File: src/rtl/segment_write_arbiter.sv
// Round-robin arbiter for the segment register file write port, with a per-segment pending-write scoreboard.
// Optional build macro SEG_CS_PRIORITY_EN: a control request targeting CS always wins arbitration.
module segment_write_arbiter #(
  parameter int CNT_W  = 2,
  parameter int DATA_W = 16
) (
  input  logic              clk,
  input  logic              reset,
  input  logic              wb_valid,
  input  logic [2:0]        wb_sel,
  input  logic [DATA_W-1:0] wb_data,
  output logic              wb_ready,
  input  logic              ctl_valid,
  input  logic [2:0]        ctl_sel,
  input  logic [DATA_W-1:0] ctl_data,
  output logic              ctl_ready,
  input  logic              mark_valid,
  input  logic [2:0]        mark_sel,
  output logic              mark_ready,
  input  logic              flush,
  output logic [2:0]        seg_write_select,
  output logic [DATA_W-1:0] seg_write_data,
  output logic              seg_write_enable,
  output logic [7:0]        seg_busy,
  output logic              sel_err
);

  localparam logic [0:0]       RR_WB   = 1'b0;
  localparam logic [0:0]       RR_CTL  = 1'b1;
  localparam logic [CNT_W-1:0] CNT_MAX = {CNT_W{1'b1}};
  localparam logic [CNT_W-1:0] CNT_ONE = {{(CNT_W-1){1'b0}}, 1'b1};
  localparam logic [CNT_W-1:0] CNT_ZERO = {CNT_W{1'b0}};

  logic [0:0]        rr_q, rr_d;
  logic [2:0]        sel_q, sel_d;
  logic [DATA_W-1:0] data_q, data_d;
  logic              en_q, en_d;
  logic              err_q, err_d;
  logic [CNT_W-1:0]  cnt_q [6];
  logic [CNT_W-1:0]  cnt_d [6];

  logic              cs_win_s;
  logic              wb_acc_s, ctl_acc_s;
  logic              mark_sat_s, mark_acc_s;
  logic [5:0]        inc_s, dec_s;

  // Arbitration: readiness, grant and round-robin pointer update
  always_comb begin
`ifdef SEG_CS_PRIORITY_EN
    cs_win_s = ctl_valid && (ctl_sel == 3'd1);
`else
    cs_win_s = 1'b0;
`endif
    wb_ready  = !cs_win_s && (!ctl_valid || (rr_q == RR_WB));
    ctl_ready = cs_win_s || !wb_valid || (rr_q == RR_CTL);
    wb_acc_s  = wb_valid && wb_ready;
    ctl_acc_s = ctl_valid && ctl_ready;
    if (wb_valid && ctl_valid && !cs_win_s) begin
      rr_d = ~rr_q;
    end else begin
      rr_d = rr_q;
    end
  end

  // Next write-port contents; select/data hold when nothing is accepted
  always_comb begin
    sel_d  = sel_q;
    data_d = data_q;
    en_d   = 1'b0;
    err_d  = 1'b0;
    if (ctl_acc_s) begin
      sel_d  = ctl_sel;
      data_d = ctl_data;
      en_d   = (ctl_sel < 3'd6);
      err_d  = (ctl_sel >= 3'd6);
    end else if (wb_acc_s) begin
      sel_d  = wb_sel;
      data_d = wb_data;
      en_d   = (wb_sel < 3'd6);
      err_d  = (wb_sel >= 3'd6);
    end else begin
      en_d   = 1'b0;
      err_d  = 1'b0;
    end
  end

  // Mark acceptance: segments 6/7 never exist, saturated counters refuse
  always_comb begin
    mark_sat_s = 1'b1;
    for (int i = 0; i < 6; i++) begin
      if (mark_sel == 3'(i)) begin
        mark_sat_s = (cnt_q[i] == CNT_MAX);
      end else begin
        mark_sat_s = mark_sat_s;
      end
    end
    mark_ready = !mark_sat_s;
    mark_acc_s = mark_valid && mark_ready;
  end

  // Scoreboard next state; a commit is the write currently on the port
  always_comb begin
    inc_s = 6'b000000;
    dec_s = 6'b000000;
    for (int i = 0; i < 6; i++) begin
      inc_s[i] = mark_acc_s && (mark_sel == 3'(i));
      dec_s[i] = en_q && (sel_q == 3'(i));
      if (flush) begin
        cnt_d[i] = CNT_ZERO;
      end else if (inc_s[i] && !dec_s[i]) begin
        cnt_d[i] = cnt_q[i] + CNT_ONE;
      end else if (dec_s[i] && !inc_s[i] && (cnt_q[i] != CNT_ZERO)) begin
        cnt_d[i] = cnt_q[i] - CNT_ONE;
      end else begin
        cnt_d[i] = cnt_q[i];
      end
    end
  end

  // Busy flags derived from the registered counters
  always_comb begin
    seg_busy = 8'h00;
    for (int i = 0; i < 6; i++) begin
      seg_busy[i] = (cnt_q[i] != CNT_ZERO);
    end
  end

  // State registers; reset also kills any write in flight
  always_ff @(posedge clk or posedge reset) begin
    if (reset) begin
      rr_q   <= RR_WB;
      sel_q  <= 3'd0;
      data_q <= {DATA_W{1'b0}};
      en_q   <= 1'b0;
      err_q  <= 1'b0;
      for (int i = 0; i < 6; i++) begin
        cnt_q[i] <= CNT_ZERO;
      end
    end else begin
      rr_q   <= rr_d;
      sel_q  <= sel_d;
      data_q <= data_d;
      en_q   <= en_d;
      err_q  <= err_d;
      for (int i = 0; i < 6; i++) begin
        cnt_q[i] <= cnt_d[i];
      end
    end
  end

  assign seg_write_select = sel_q;
  assign seg_write_data   = data_q;
  assign seg_write_enable = en_q;
  assign sel_err          = err_q;

endmodule

File: config.mk
export PLATFORM = asap7
export DESIGN_NAME = segment_write_arbiter
export DESIGN_NICKNAME = d
export VERILOG_FILES = /design/src/rtl/segment_write_arbiter.sv
export SDC_FILE = /design/constraint.sdc
export NUM_CORES = 1
export LEC_CHECK = 0
export ABC_AREA = 1
export BUFFER_PORTS_ARGS = -buffer_cell BUFx3_ASAP7_75t_R
export CAP_MARGIN = 15
export CORE_MARGIN = 1.5
export CORE_UTILIZATION = 40
export CORNER = TC
export DETAILED_ROUTE_END_ITERATION = 7
export PLACE_DENSITY = 0.68
export SLEW_MARGIN = 20
export SYNTH_ARGS = -nofsm -noshare
export SYNTH_HDL_FRONTEND = slang
export SYNTH_SLANG_ARGS = --single-unit
File: constraint.sdc
# times in ps, capacitances in fF
create_clock -name clk -period 295 [get_ports clk]
set_clock_uncertainty 5 [all_clocks]
set_input_delay 0 -clock clk [delete_from_list [all_inputs] [get_ports clk]]
set_output_delay 0 -clock clk [all_outputs]
set_load 2 [all_outputs]
==> impl_results.md, run 1 <==
* Clock sinks at 34
* Fin crit share at 100%
* Insertion delay to the later sink of the worst-skew pair at 53 ps
* Reg2reg setup slack at -0.8 ps
* Primary FF master, synth: DFFASRHQNx1
* Max clock buf depth at 2
* Routed length on M2 at 344 um
* Crit Path Max Fanout at 6
* H-tree levels at 2
* Failing checks: setup timing
* Total I/O pin count at 79
* Run status: finished, violations left
* Final net count at 575
* Part of the power in combinational logic at 47.7%
* Startpoint types: flop
* Max-slew headroom at 60.0%
* Post-synth ARST share at 100%
* Die height at 12.8 um
* Worst Hold Class: input pin to flop
* Post-synthesis area per instance at 0.131 sq um
* Post-route setup slack at -0.830 ps
* Worst r2r path cells at 11
* Cell Pwr Density at 7550 mW/mm^2
* Max Cap Viol at 0
* TritonCTS buffer count at 5
* YS warnings at 1
* Sequential share of the synthesized area at 33.4%
* Worst hold path cell count at 5
* Clock power frac at 21.3%
* Commonest non-fill, non-tap cell in the layout: BUFx2
* Critical Path RT at 324 ps
* Post-route core utilization at 62.7%
* DRT iter0 DRCs at 86
* Largest net degree at the start of global routing at 35
* Post-synthesis cell type count at 33
* Site row count at 35
* Fillers at 455
* Leakage at 43.8 nW
* Crit Path Category: flop to flop
* Initial core utilization at 41.8%
* CTS tree: done
* Aggregate global routing overflow at 0
* Worst-path clk slew at 36 ps
* Post-DRT Antenna Nets at 0
* Total GRT Usage at 7.03%
* VDD IR max at 2.28 mV
* Internal power at 276 uW
* Routed wire length per instance at 1.62 um
* Drt drc at 0
* Root buf cell: BUFx2
* CORE AREA at 92.4 sq um
* Final setup TNS at -0.830 ps
* Flop pwr share at 31.0%
* Min Hold Slack at 2.03 ps
* PortBufs at 76
* Mapped Cells at 294
* RD Place Congestion at 0.546
* Drt total wl at 973 um
* Dpl cell area at 48.7 sq um
* First-pass DRT Iterations at 4
* Maximum clock rate at 3380 MHz
* Vias/cell at 5.69
* Final Non-Filler Cells at 599
* Die width at 12.8 um
* Pwr Total at 437 uW
* Final worst path period need at 296 ps
* DR WL M3 at 476 um
* Switching Power at 162 uW
* Most frequent cells in the layout: BUFx2, BUFx3, INVx1
* Design Area, Final at 57.9 sq um
* Crit end category: flop
* Number of global-route vias before repair at 3,339
* Flip-flop and latch count after synthesis at 34
* WL M4 at 129 um
* Worst Path Arrival at 325 ps
* Total number of vias at 3,411
* Post-Syn Area at 38.6 sq um
* Sw Ratio at 37.0%
* Detail Placement HPWL at 663 um
* Die area at 164 sq um
* Final Hold Fails at 0
* Pins Over Slew Limit at 0
* RSZ-0062 raised after global routing: yes
* Pre-CTS setup slack at -0.624 ps
* Layout Area Growth over Synthesis at 50.2%
* # diodes at 0
* Inst Count DP at 477
* Share of cells above drive strength 1 at 49.7%
* Worst-Margin Slew at 128 ps
* First-pass GRT wire length at 1.54 mm
* Final Setup Violations at 1
[Yosys cell counts, types with 2 or more instances]
master / instances / area [sq um]
INVx1: 55 / 2.41
NAND2x1: 40 / 3.50
DFFASRHQNx1: 34 / 12.9
AND2x2: 26 / 2.27
NOR2x1: 21 / 1.84
AO221x1: 19 / 2.77
OAI21x1: 15 / 1.75
AOI21x1: 13 / 1.52
NOR3x1: 11 / 1.76
NAND3x1: 9 / 1.44
BUFx2: 8 / 0.583
AO21x1: 5 / 0.437
NAND2x2: 5 / 0.729
AND3x1: 4 / 0.350
BUFx12f: 3 / 0.787
NAND3x2: 3 / 0.875
AND4x1: 2 / 0.204
AO32x1: 2 / 0.233
NOR2x2: 2 / 0.292
OA21x2: 2 / 0.204
OAI22x1: 2 / 0.292
OR3x1: 2 / 0.175
[cells by family after synthesis]
kind of cell	count (synthesis)	synth area share, %
AO/OA/AOI/OAI	59	18.9
XOR/XNOR	2	0.832
other	2	0.227
buffers and inverters	71	11.0
flip-flops	34	33.4
AND/OR/NAND/NOR	126	35.6
[power groups by stage]
stage	Sequential, mW	Combinational (mW)	Clock (mW)
CTS	0.135	0.204	0.0940
global route	0.137	0.218	0.0972
detailed placement	0.139	0.174	0
finish	0.136	0.209	0.0931
global placement	0.138	0.173	0
floorplan	0.140	0.116	0
[state kept, by name (all words and copies together) (netlist names)]
| name | count |
|---|---|
| seg_write_data | 16 |
| sel_err | 1 |
| seg_write_enable | 1 |
| rr_q | 1 |
| cnt_q | 12 |
| seg_write_select | 3 |
[final timing paths]
| kind | startpoint | to |
|---|---|---|
| worst min-delay path | wb_sel[2] | seg_write_enable |
| max in group asynchronous | reset | cnt_q[5] |
| worst min register to register | cnt_q[4] | cnt_q[4] |
| worst max-delay path | cnt_q[7] | cnt_q[6] |
| min in group asynchronous | reset | cnt_q[2] |
| worst max register to register | cnt_q[7] | cnt_q[6] |
[worst max-delay path: stages (launching register included)]
cell and delay, ps:
DFFASRHQNx1 70, NOR2x1 24, INVx2 13, NOR2x1 13
NOR2x1 13, AOI21x1 14, BUFx6f 24, NOR2x2 20
NAND2x1 20, NAND2x1 18, AO21x2 30, NAND2x2 10
[metal layers]
| metal | share of wire (%) | global-route usage (%) | vias to the layer above |
|---|---|---|---|
| M2 | 35 | 14.1 | 1791 |
| M1 | - | - | 1373 |
| M7 | 0 | 0 | - |
| M4 | 13 | 4.01 | 26 |
| M3 | 49 | 14.8 | 221 |
| M5 | 2.4 | 1.17 | 0 |
| M6 | 0 | 0 | 0 |
[final cells by class]
class | count | area [sq um] | share of cell area, %
clock buffers | 8 | 0.816 | 1.41
well taps | 70 | 2.04 | 3.52
inverters | 59 | 2.83 | 4.88
flip-flops and latches | 34 | 12.9 | 22.3
tie cells | 36 | 1.57 | 2.72
multi-input cells | 187 | 21.4 | 36.9
repair buffers | 205 | 16.4 | 28.3
[timing repair]
item	4_1_cts	5_1_grt
endpoints found under the hold margin	68	5
hold buffers	101	8
endpoints found under the setup margin	2	10
gates resized for setup	0	4
setup buffers	2	3
pin swaps	4	13
No activity file was read; power rests on OpenSTA's default activity.
==> run 2, diff against run 1 <==
--- a/config.mk
+++ b/config.mk
@@ -5,14 +5,14 @@
 export SDC_FILE = /design/constraint.sdc
 export NUM_CORES = 1
 export LEC_CHECK = 0
-export ABC_AREA = 1
 export BUFFER_PORTS_ARGS = -buffer_cell BUFx3_ASAP7_75t_R
 export CAP_MARGIN = 15
 export CORE_MARGIN = 1.5
 export CORE_UTILIZATION = 40
 export CORNER = TC
 export DETAILED_ROUTE_END_ITERATION = 7
-export PLACE_DENSITY = 0.68
+export PLACE_DENSITY = 0.66
+export REMOVE_ABC_BUFFERS = 1
 export SLEW_MARGIN = 20
 export SYNTH_ARGS = -nofsm -noshare
 export SYNTH_HDL_FRONTEND = slang
==> constraint.sdc (replaced) <==
# times in ps, capacitances in fF
create_clock -name clk -period 315 [get_ports clk]
set_clock_uncertainty 5 [all_clocks]
set_input_delay 0 -clock clk [delete_from_list [all_inputs] [get_ports clk]]
set_output_delay 0 -clock clk [all_outputs]
set_load 2 [all_outputs]
==> run 2 against run 1 <==
  * The run now ends clean
  * Total power down 1.7%
  * Register-to-register slack improved by 26 ps
  * First-iteration DRC count rose by 74%
  * Clock power decreased by 28%
  * Worst setup slack improved by 26 ps
  * Global-route usage increased by 0.41 points
  * Hold slack better by 1.2 ps
  * Synthesized cell count shrank 7.1%
  * Die area is 7.6% lower
  * Sequential cell count is the same
  * Non-clock buffer count down 26
  * Largest cell class unchanged
==> impl_results.md, run 2 <==
* Run status: complete, no violations
* TritonCTS buffer count at 5 (unchanged)
* Initial core utilization at 40.7% (-1.0 points)
* Root buf cell: BUFx2
* Most frequent cells in the layout: BUFx2, BUFx3, AO21x1
* Drt total wl at 924 um (-5.0%)
* Crit Path Max Fanout at 4 (-2)
* RR Endpoint: cnt_q[7]
* Area contributors post-synth: DFFASRHQNx1, AO21x1, AO32x1
* RD Place Congestion at 0.531 (-2.8%)
* Primary FF master, synth: DFFASRHQNx1
* Crit Path Category: flop to flop
* CP max stage cell: DFFASRHQNx1
* Vias/cell at 6.27 (+10%)
* Clock sinks at 34 (unchanged)
* Post-synthesis cell type count at 36 (+9.1%)
* Crit end category: flop
* Cell Pwr Density at 8320 mW/mm^2 (+10%)
* Pins Over Slew Limit at 0 (unchanged)
* Worst-path clk slew at 38 ps (about the same)
* CP startpoint: cnt_q[8]
* Final Setup Violations at 0 (-1)
* Worst Hold Class: input pin to flop
* Die height at 12.3 um (-3.9%)
* Post-DRT Antenna Nets at 0 (unchanged)
* Commonest non-fill, non-tap cell in the layout: BUFx2
* End of the critical path: cnt_q[7]
* Drt drc at 0 (unchanged)
* CTS tree: done
* # diodes at 0 (unchanged)
* Top cells by count, synth: AO21x1, INVx1, DFFASRHQNx1, AND2x2, AO32x1
* CORE AREA at 85.3 sq um (-7.7%)
* Max-slew headroom at 55.3% (-4.7 points)
* Total I/O pin count at 79 (unchanged)
* Leakage at 40.1 nW (-8.5%)
* Mapped Cells at 273 (-7.1%)
* H-tree levels at 2 (unchanged)
* VDD IR max at 2.28 mV (about the same)
* Worst Path Arrival at 321 ps (-3 ps)
* Total GRT Usage at 7.44% (+0.41 points)
* YS warnings at 1 (unchanged)
* Flip-flop and latch count after synthesis at 34 (unchanged)
* Worst-Margin Slew at 143 ps (+15.0 ps)
* Fin crit share at 92.0% (-8.3 points)
* Die area at 152 sq um (-7.6%)
* Layout Area Growth over Synthesis at 48.8%
* Post-Syn Area at 34.7 sq um (-9.9%)
* RSZ-0062 raised after global routing: no
* Max FFs per register at 16 (unchanged)
* Final setup TNS at 0 ps (+0.830 ps)
* Maximum clock rate at 3450 MHz (+2.1%)
* Insertion delay to the later sink of the worst-skew pair at 53 ps (about the same)
* Max clock buf depth at 2 (unchanged)
* Sequential share of the synthesized area at 37.1% (+3.7 points)
* Aggregate global routing overflow at 0 (unchanged)
* Critical Path RT at 346 ps (+23 ps)
* Final Hold Fails at 0 (unchanged)
* Post-CTS Setup Bufs at 0 (-2)
* DRT iter0 DRCs at 150 (+74%)
* Detail Placement HPWL at 644 um (-2.8%)
* Worst r2r path cells at 6 (-5)
* Pre-CTS setup slack at 32.9 ps (+33.5 ps)
* Post-synthesis area per instance at 0.127 sq um (-3.0%)
* CP Cell Sequence: OR2x2 > OA31x2 > AND4x2 > OA21x2 > AND5x1 > AO211x2
* Reg2reg setup slack at 25 ps (+26 ps)
* Post-route setup slack at 25.2 ps (+26.0 ps)
* Synth area leader: DFFASRHQNx1
* Number of global-route vias before repair at 3,281 (-1.7%)
* Max Cap Viol at 0 (unchanged)
* First-pass DRT Iterations at 2 (-2)
* Final worst path period need at 290 ps (-5.99 ps)
* Share of cells above drive strength 1 at 51.1% (+1.3 points)
* FF-to-FF Start: cnt_q[8]
* Most frequent cell after synthesis: AO21x1
* Crit-path max cell delay at 71 ps (+2 ps)
* Total number of vias at 3,409 (-0.059%)
* First-pass GRT wire length at 1.50 mm (-2.7%)
* Site row count at 34 (-2.9%)
* PortBufs at 76 (unchanged)
* Routed wire length per instance at 1.70 um (+4.6%)
* Final net count at 523 (-9.0%)
* Startpoint types: flop
* Die width at 12.3 um (-3.9%)
* Post-synth ARST share at 100% (unchanged)
* Largest net degree at the start of global routing at 35 (unchanged)
* Top cell type's share of synthesized area at 37.1% (+3.7 points)
-- run 2: cell count changes after synthesis, moves of 9 or more --
cell,change
AO21x1,+37
AO221x1,-19
AO32x1,+20
AOI21x1,-9
INVx1,-15
NAND2x1,-27
NOR2x1,-16
NOR3x1,-10
OAI21x1,-10
-- run 2: kinds of logic after synthesis --
kind of cell           count (synthesis)  share of synthesized area [%]
other                                  2                          0.252
flip-flops                            34                           37.1
AO/OA/AOI/OAI                         91                           28.8
XOR/XNOR                               3                           1.38
buffers and inverters                 57                           9.02
AND/OR/NAND/NOR                       86                           23.4
-- run 2: cell type report --
cell class	count	area [sq um]
inverter	40	1.75
fill	477	33.6
clock buffer	5	0.365
tap	68	1.98
multi-input combinational	180	18.6
tie	36	1.57
sequential	34	12.9
clock inverter	2	0.175
timing repair buffer	179	14.3
-- run 2: metal layers --
metal	share of wire (%)	routed length (um)	GRT usage [%]
M7	0	0	0
M2	34	310	15.1
M5	3.7	34	1.68
M4	12	111	3.29
M6	0	0	0
M3	51	467	16.0
-- run 2: power by group --
part           internal [mW]  leakage, nW  switching, mW
Sequential             0.127         5.58         0.0129
Combinational          0.118         33.9          0.105
Clock                 0.0194        0.546         0.0480
-- run 2: what timing repair did --
action | 4_1_cts | 5_1_grt
hold endpoints to repair | 66 | 0
hold buffers | 91 | 0
gates resized for setup | 0 | 0
-- run 2: critical path: cells and delay by family, from the launching register on --
family             cells  cell delay, ps
DFF                    1              71
AOI/OAI and AO/OA      3              84
and+or+nand+nor        3             112
-- run 2: per-stage QoR --
step	instances	cell area, sq um	util (%)	hold WS (ps)	total power, mW
floorplan	290	34.8	-	-10.4	0.257
global placement	446	44.5	52.2	18.3	0.331
detailed placement	446	44.5	52.2	18.3	0.332
CTS	544	51.7	60.6	2.45	0.431
global route	544	51.7	60.6	1.29	0.447
finish	544	51.7	60.6	3.24	0.430
-- run 2: worst min path at each step --
stage	cells past startpoint	start	endpoint
final	5	wb_data[11]	seg_write_data[11]
after global routing	5	wb_data[11]	seg_write_data[11]
after CTS	5	wb_data[15]	seg_write_data[15]
after detailed placement	2	wb_data[15]	seg_write_data[15]
after floorplan	1	flush	cnt_q[2]
after global placement	2	wb_data[15]	seg_write_data[15]
==> run 3, diff against run 2 <==
--- a/config.mk
+++ b/config.mk
@@ -7,12 +7,15 @@
 export LEC_CHECK = 0
 export BUFFER_PORTS_ARGS = -buffer_cell BUFx3_ASAP7_75t_R
 export CAP_MARGIN = 15
-export CORE_MARGIN = 1.5
+export CELL_PAD_IN_SITES_DETAIL_PLACEMENT = 0
+export CELL_PAD_IN_SITES_GLOBAL_PLACEMENT = 1
+export CORE_MARGIN = 1.2
 export CORE_UTILIZATION = 40
 export CORNER = TC
 export DETAILED_ROUTE_END_ITERATION = 7
-export PLACE_DENSITY = 0.66
+export PLACE_DENSITY = 0.82
 export REMOVE_ABC_BUFFERS = 1
+export SKIP_CTS_REPAIR_TIMING = 1
 export SLEW_MARGIN = 20
 export SYNTH_ARGS = -nofsm -noshare
 export SYNTH_HDL_FRONTEND = slang
==> run 3 against run 2 <==
  * Combinational power is essentially flat
  * Die area shrank 9.5%
  * Critical path depth unchanged
  * Final area did not move
  * Global-route usage is 0.29 points lower
  * Non-clock buffer count shrank 3
  * Final cell count shrank 0.74%
  * Sequential share of layout area unchanged
  * Wire length is 4.3% lower
  * Register-to-register slack barely moved
  * Worst setup slack better by 0.052 ps
  * Via count is 1.6% lower
  * Critical path type unchanged
  * Largest power group unchanged
  * Highest routed layer unchanged
==> impl_results.md, run 3 (same netlist as run 2, synthesis figures left out) <==
* Max FFs per register at 16 (unchanged)
* M2 GRT Util at 14.8% (-0.34 points)
* GR M3 Demand/Resource at 14.0% (-2.0 points)
* First-pass DRT Iterations at 3 (+1)
* VDD IR max at 2.45 mV (+7.5%)
* Run status: complete, no violations
* Part of the power in combinational logic at 49.3% (-2.4 points)
* Share of cells above drive strength 1 at 50.8% (-0.21 points)
* Detail Placement HPWL at 615 um (-4.6%)
* Crit Path Max Fanout at 4 (unchanged)
* Worst Path Arrival at 321 ps (about the same)
* H-tree levels at 2 (unchanged)
* Total number of vias at 3,353 (-1.6%)
* First-pass GRT wire length at 1.29 mm (-14%)
* Final setup TNS at 0 ps (unchanged)
* CTS tree: done
* Number of global-route vias before repair at 2,770 (-16%)
* RD Place Congestion at 0.543 (+2.3%)
* CORE AREA at 82.3 sq um (-3.5%)
* Clock power frac at 19.5% (+3.8 points)
* Die area at 137 sq um (-9.5%)
* Most frequent cells in the layout: BUFx2, BUFx3, AO21x1
* Post-DRT Antenna Nets at 0 (unchanged)
* Layout Area Growth over Synthesis at 48.8% (unchanged)
* TritonCTS buffer count at 5 (unchanged)
* Final Setup Violations at 0 (unchanged)
* Drt total wl at 884 um (-4.3%)
* Final Hold Fails at 0 (unchanged)
* Fin crit share at 92.0% (about the same)
* DRT iter0 DRCs at 98 (-35%)
* Sw Ratio at 35.8% (-2.7 points)
* Cell Pwr Density at 8680 mW/mm^2 (+4.3%)
* Aggregate global routing overflow at 0 (unchanged)
* Final worst path period need at 290 ps (-0.0521 ps)
* Maximum clock rate at 3450 MHz (about the same)
* Total I/O pin count at 79 (unchanged)
* Commonest non-fill, non-tap cell in the layout: BUFx2
* Startpoint types: flop
* Worst-Margin Slew at 150 ps (+7.16 ps)
* Pins Over Slew Limit at 0 (unchanged)
* M4 usage at 4.18% (+0.89 points)
* Site row count at 33 (-2.9%)
* RSZ-0062 raised after global routing: no
* Die width at 11.7 um (-4.9%)
* Root buf cell: BUFx2
* Total GRT Usage at 7.15% (-0.29 points)
* Drt drc at 0 (unchanged)
* Insertion delay to the later sink of the worst-skew pair at 52 ps (about the same)
* # diodes at 0 (unchanged)
* Fillers at 447 (-6.3%)
* Max-slew headroom at 53.1% (-2.2 points)
* Flop pwr share at 31.2% (-1.4 points)
* Largest net degree at the start of global routing at 36 (+2.9%)
* Critical Path RT at 346 ps (about the same)
* Crit-path max cell delay at 72 ps (about the same)
* PortBufs at 76 (unchanged)
* Crit Path Category: flop to flop
* Worst-path clk slew at 36 ps (-2 ps)
* Vias/cell at 6.21 (-0.91%)
* Crit end category: flop
* Pwr Total at 449 uW (+4.3%)
* Clock sinks at 34 (unchanged)
* Leakage at 40.2 nW (+0.34%)
* CP max stage cell: DFFASRHQNx1
* Routed wire length per instance at 1.64 um (-3.6%)
* Initial core utilization at 42.2% (+1.5 points)
* Gr busiest metal: M2
* Die height at 11.7 um (-4.9%)
* Max Cap Viol at 0 (unchanged)
* Max clock buf depth at 2 (unchanged)
* Final net count at 520 (-0.57%)
* Worst Hold Class: input pin to flop
* Internal power at 288 uW (+8.8%)
* CP Cell Sequence: OR2x2 > OA31x2 > AND4x2 > OA21x2 > AND5x1 > AO211x2
* Switching Power at 161 uW (-2.9%)
run 3: through the flow:
stage	hold WS [ps]	util [%]	instance area [sq um]	std cells	setup WS [ps]
3_3_place_gp	18.2	54.0	44.5	444	35.5
6_report	4.89	62.8	51.7	540	25.2
2_1_floorplan	-10.4	-	34.8	290	31.6
4_1_cts	-45.5	55.0	45.3	452	25.5
5_1_grt	2.51	62.8	51.7	540	17.3
3_5_place_dp	18.3	54.0	44.5	444	32.1
run 3: path summary, 6_finish.rpt:
path	to	start	cells past startpoint	slack, ps
max	cnt_q[7]	cnt_q[8]	6	25
min	seg_write_data[5]	wb_data[5]	5	5
max reg2reg	cnt_q[7]	cnt_q[8]	6	25
min reg2reg	cnt_q[3]	cnt_q[3]	1	70
max in group asynchronous	cnt_q[3]	reset	5	199
min in group asynchronous	seg_write_data[5]	reset	4	6
run 3: metal layers:
layer  wire length, um  vias to the layer above  part of all wire, %
M7                   0                        -                    0
M6                   0                        0                    0
M5                  36                        0                  4.1
M4                 114                       37                   13
M3                 429                      227                   49
M2                 304                     1762                   34
M1                   -                     1327                    -
run 3: area by class of cell:
type / count / area (sq um) / area share (%)
inverters: 40 / 1.75 / 3.38
well taps: 66 / 1.92 / 3.72
clock buffers: 8 / 0.816 / 1.58
repair buffers: 176 / 14.1 / 27.3
tie cells: 36 / 1.57 / 3.05
flip-flops and latches: 34 / 12.9 / 24.9
multi-input cells: 180 / 18.6 / 36.0
run 3: worst max-delay path, delay by kind of cell (launching register included):
family / cells / cell delay [ps]
and+or+nand+nor: 3 / 113
AOI/OAI and AO/OA: 3 / 84
DFF: 1 / 72
run 3: power groups by stage:
| stage | clock, mW | sequential [mW] | combinational, mW |
|---|---|---|---|
| global placement | 0 | 0.143 | 0.187 |
| finish | 0.0874 | 0.140 | 0.221 |
| floorplan | 0 | 0.144 | 0.113 |
| detailed placement | 0 | 0.144 | 0.187 |
| global route | 0.0923 | 0.142 | 0.232 |
| CTS | 0.0878 | 0.140 | 0.188 |
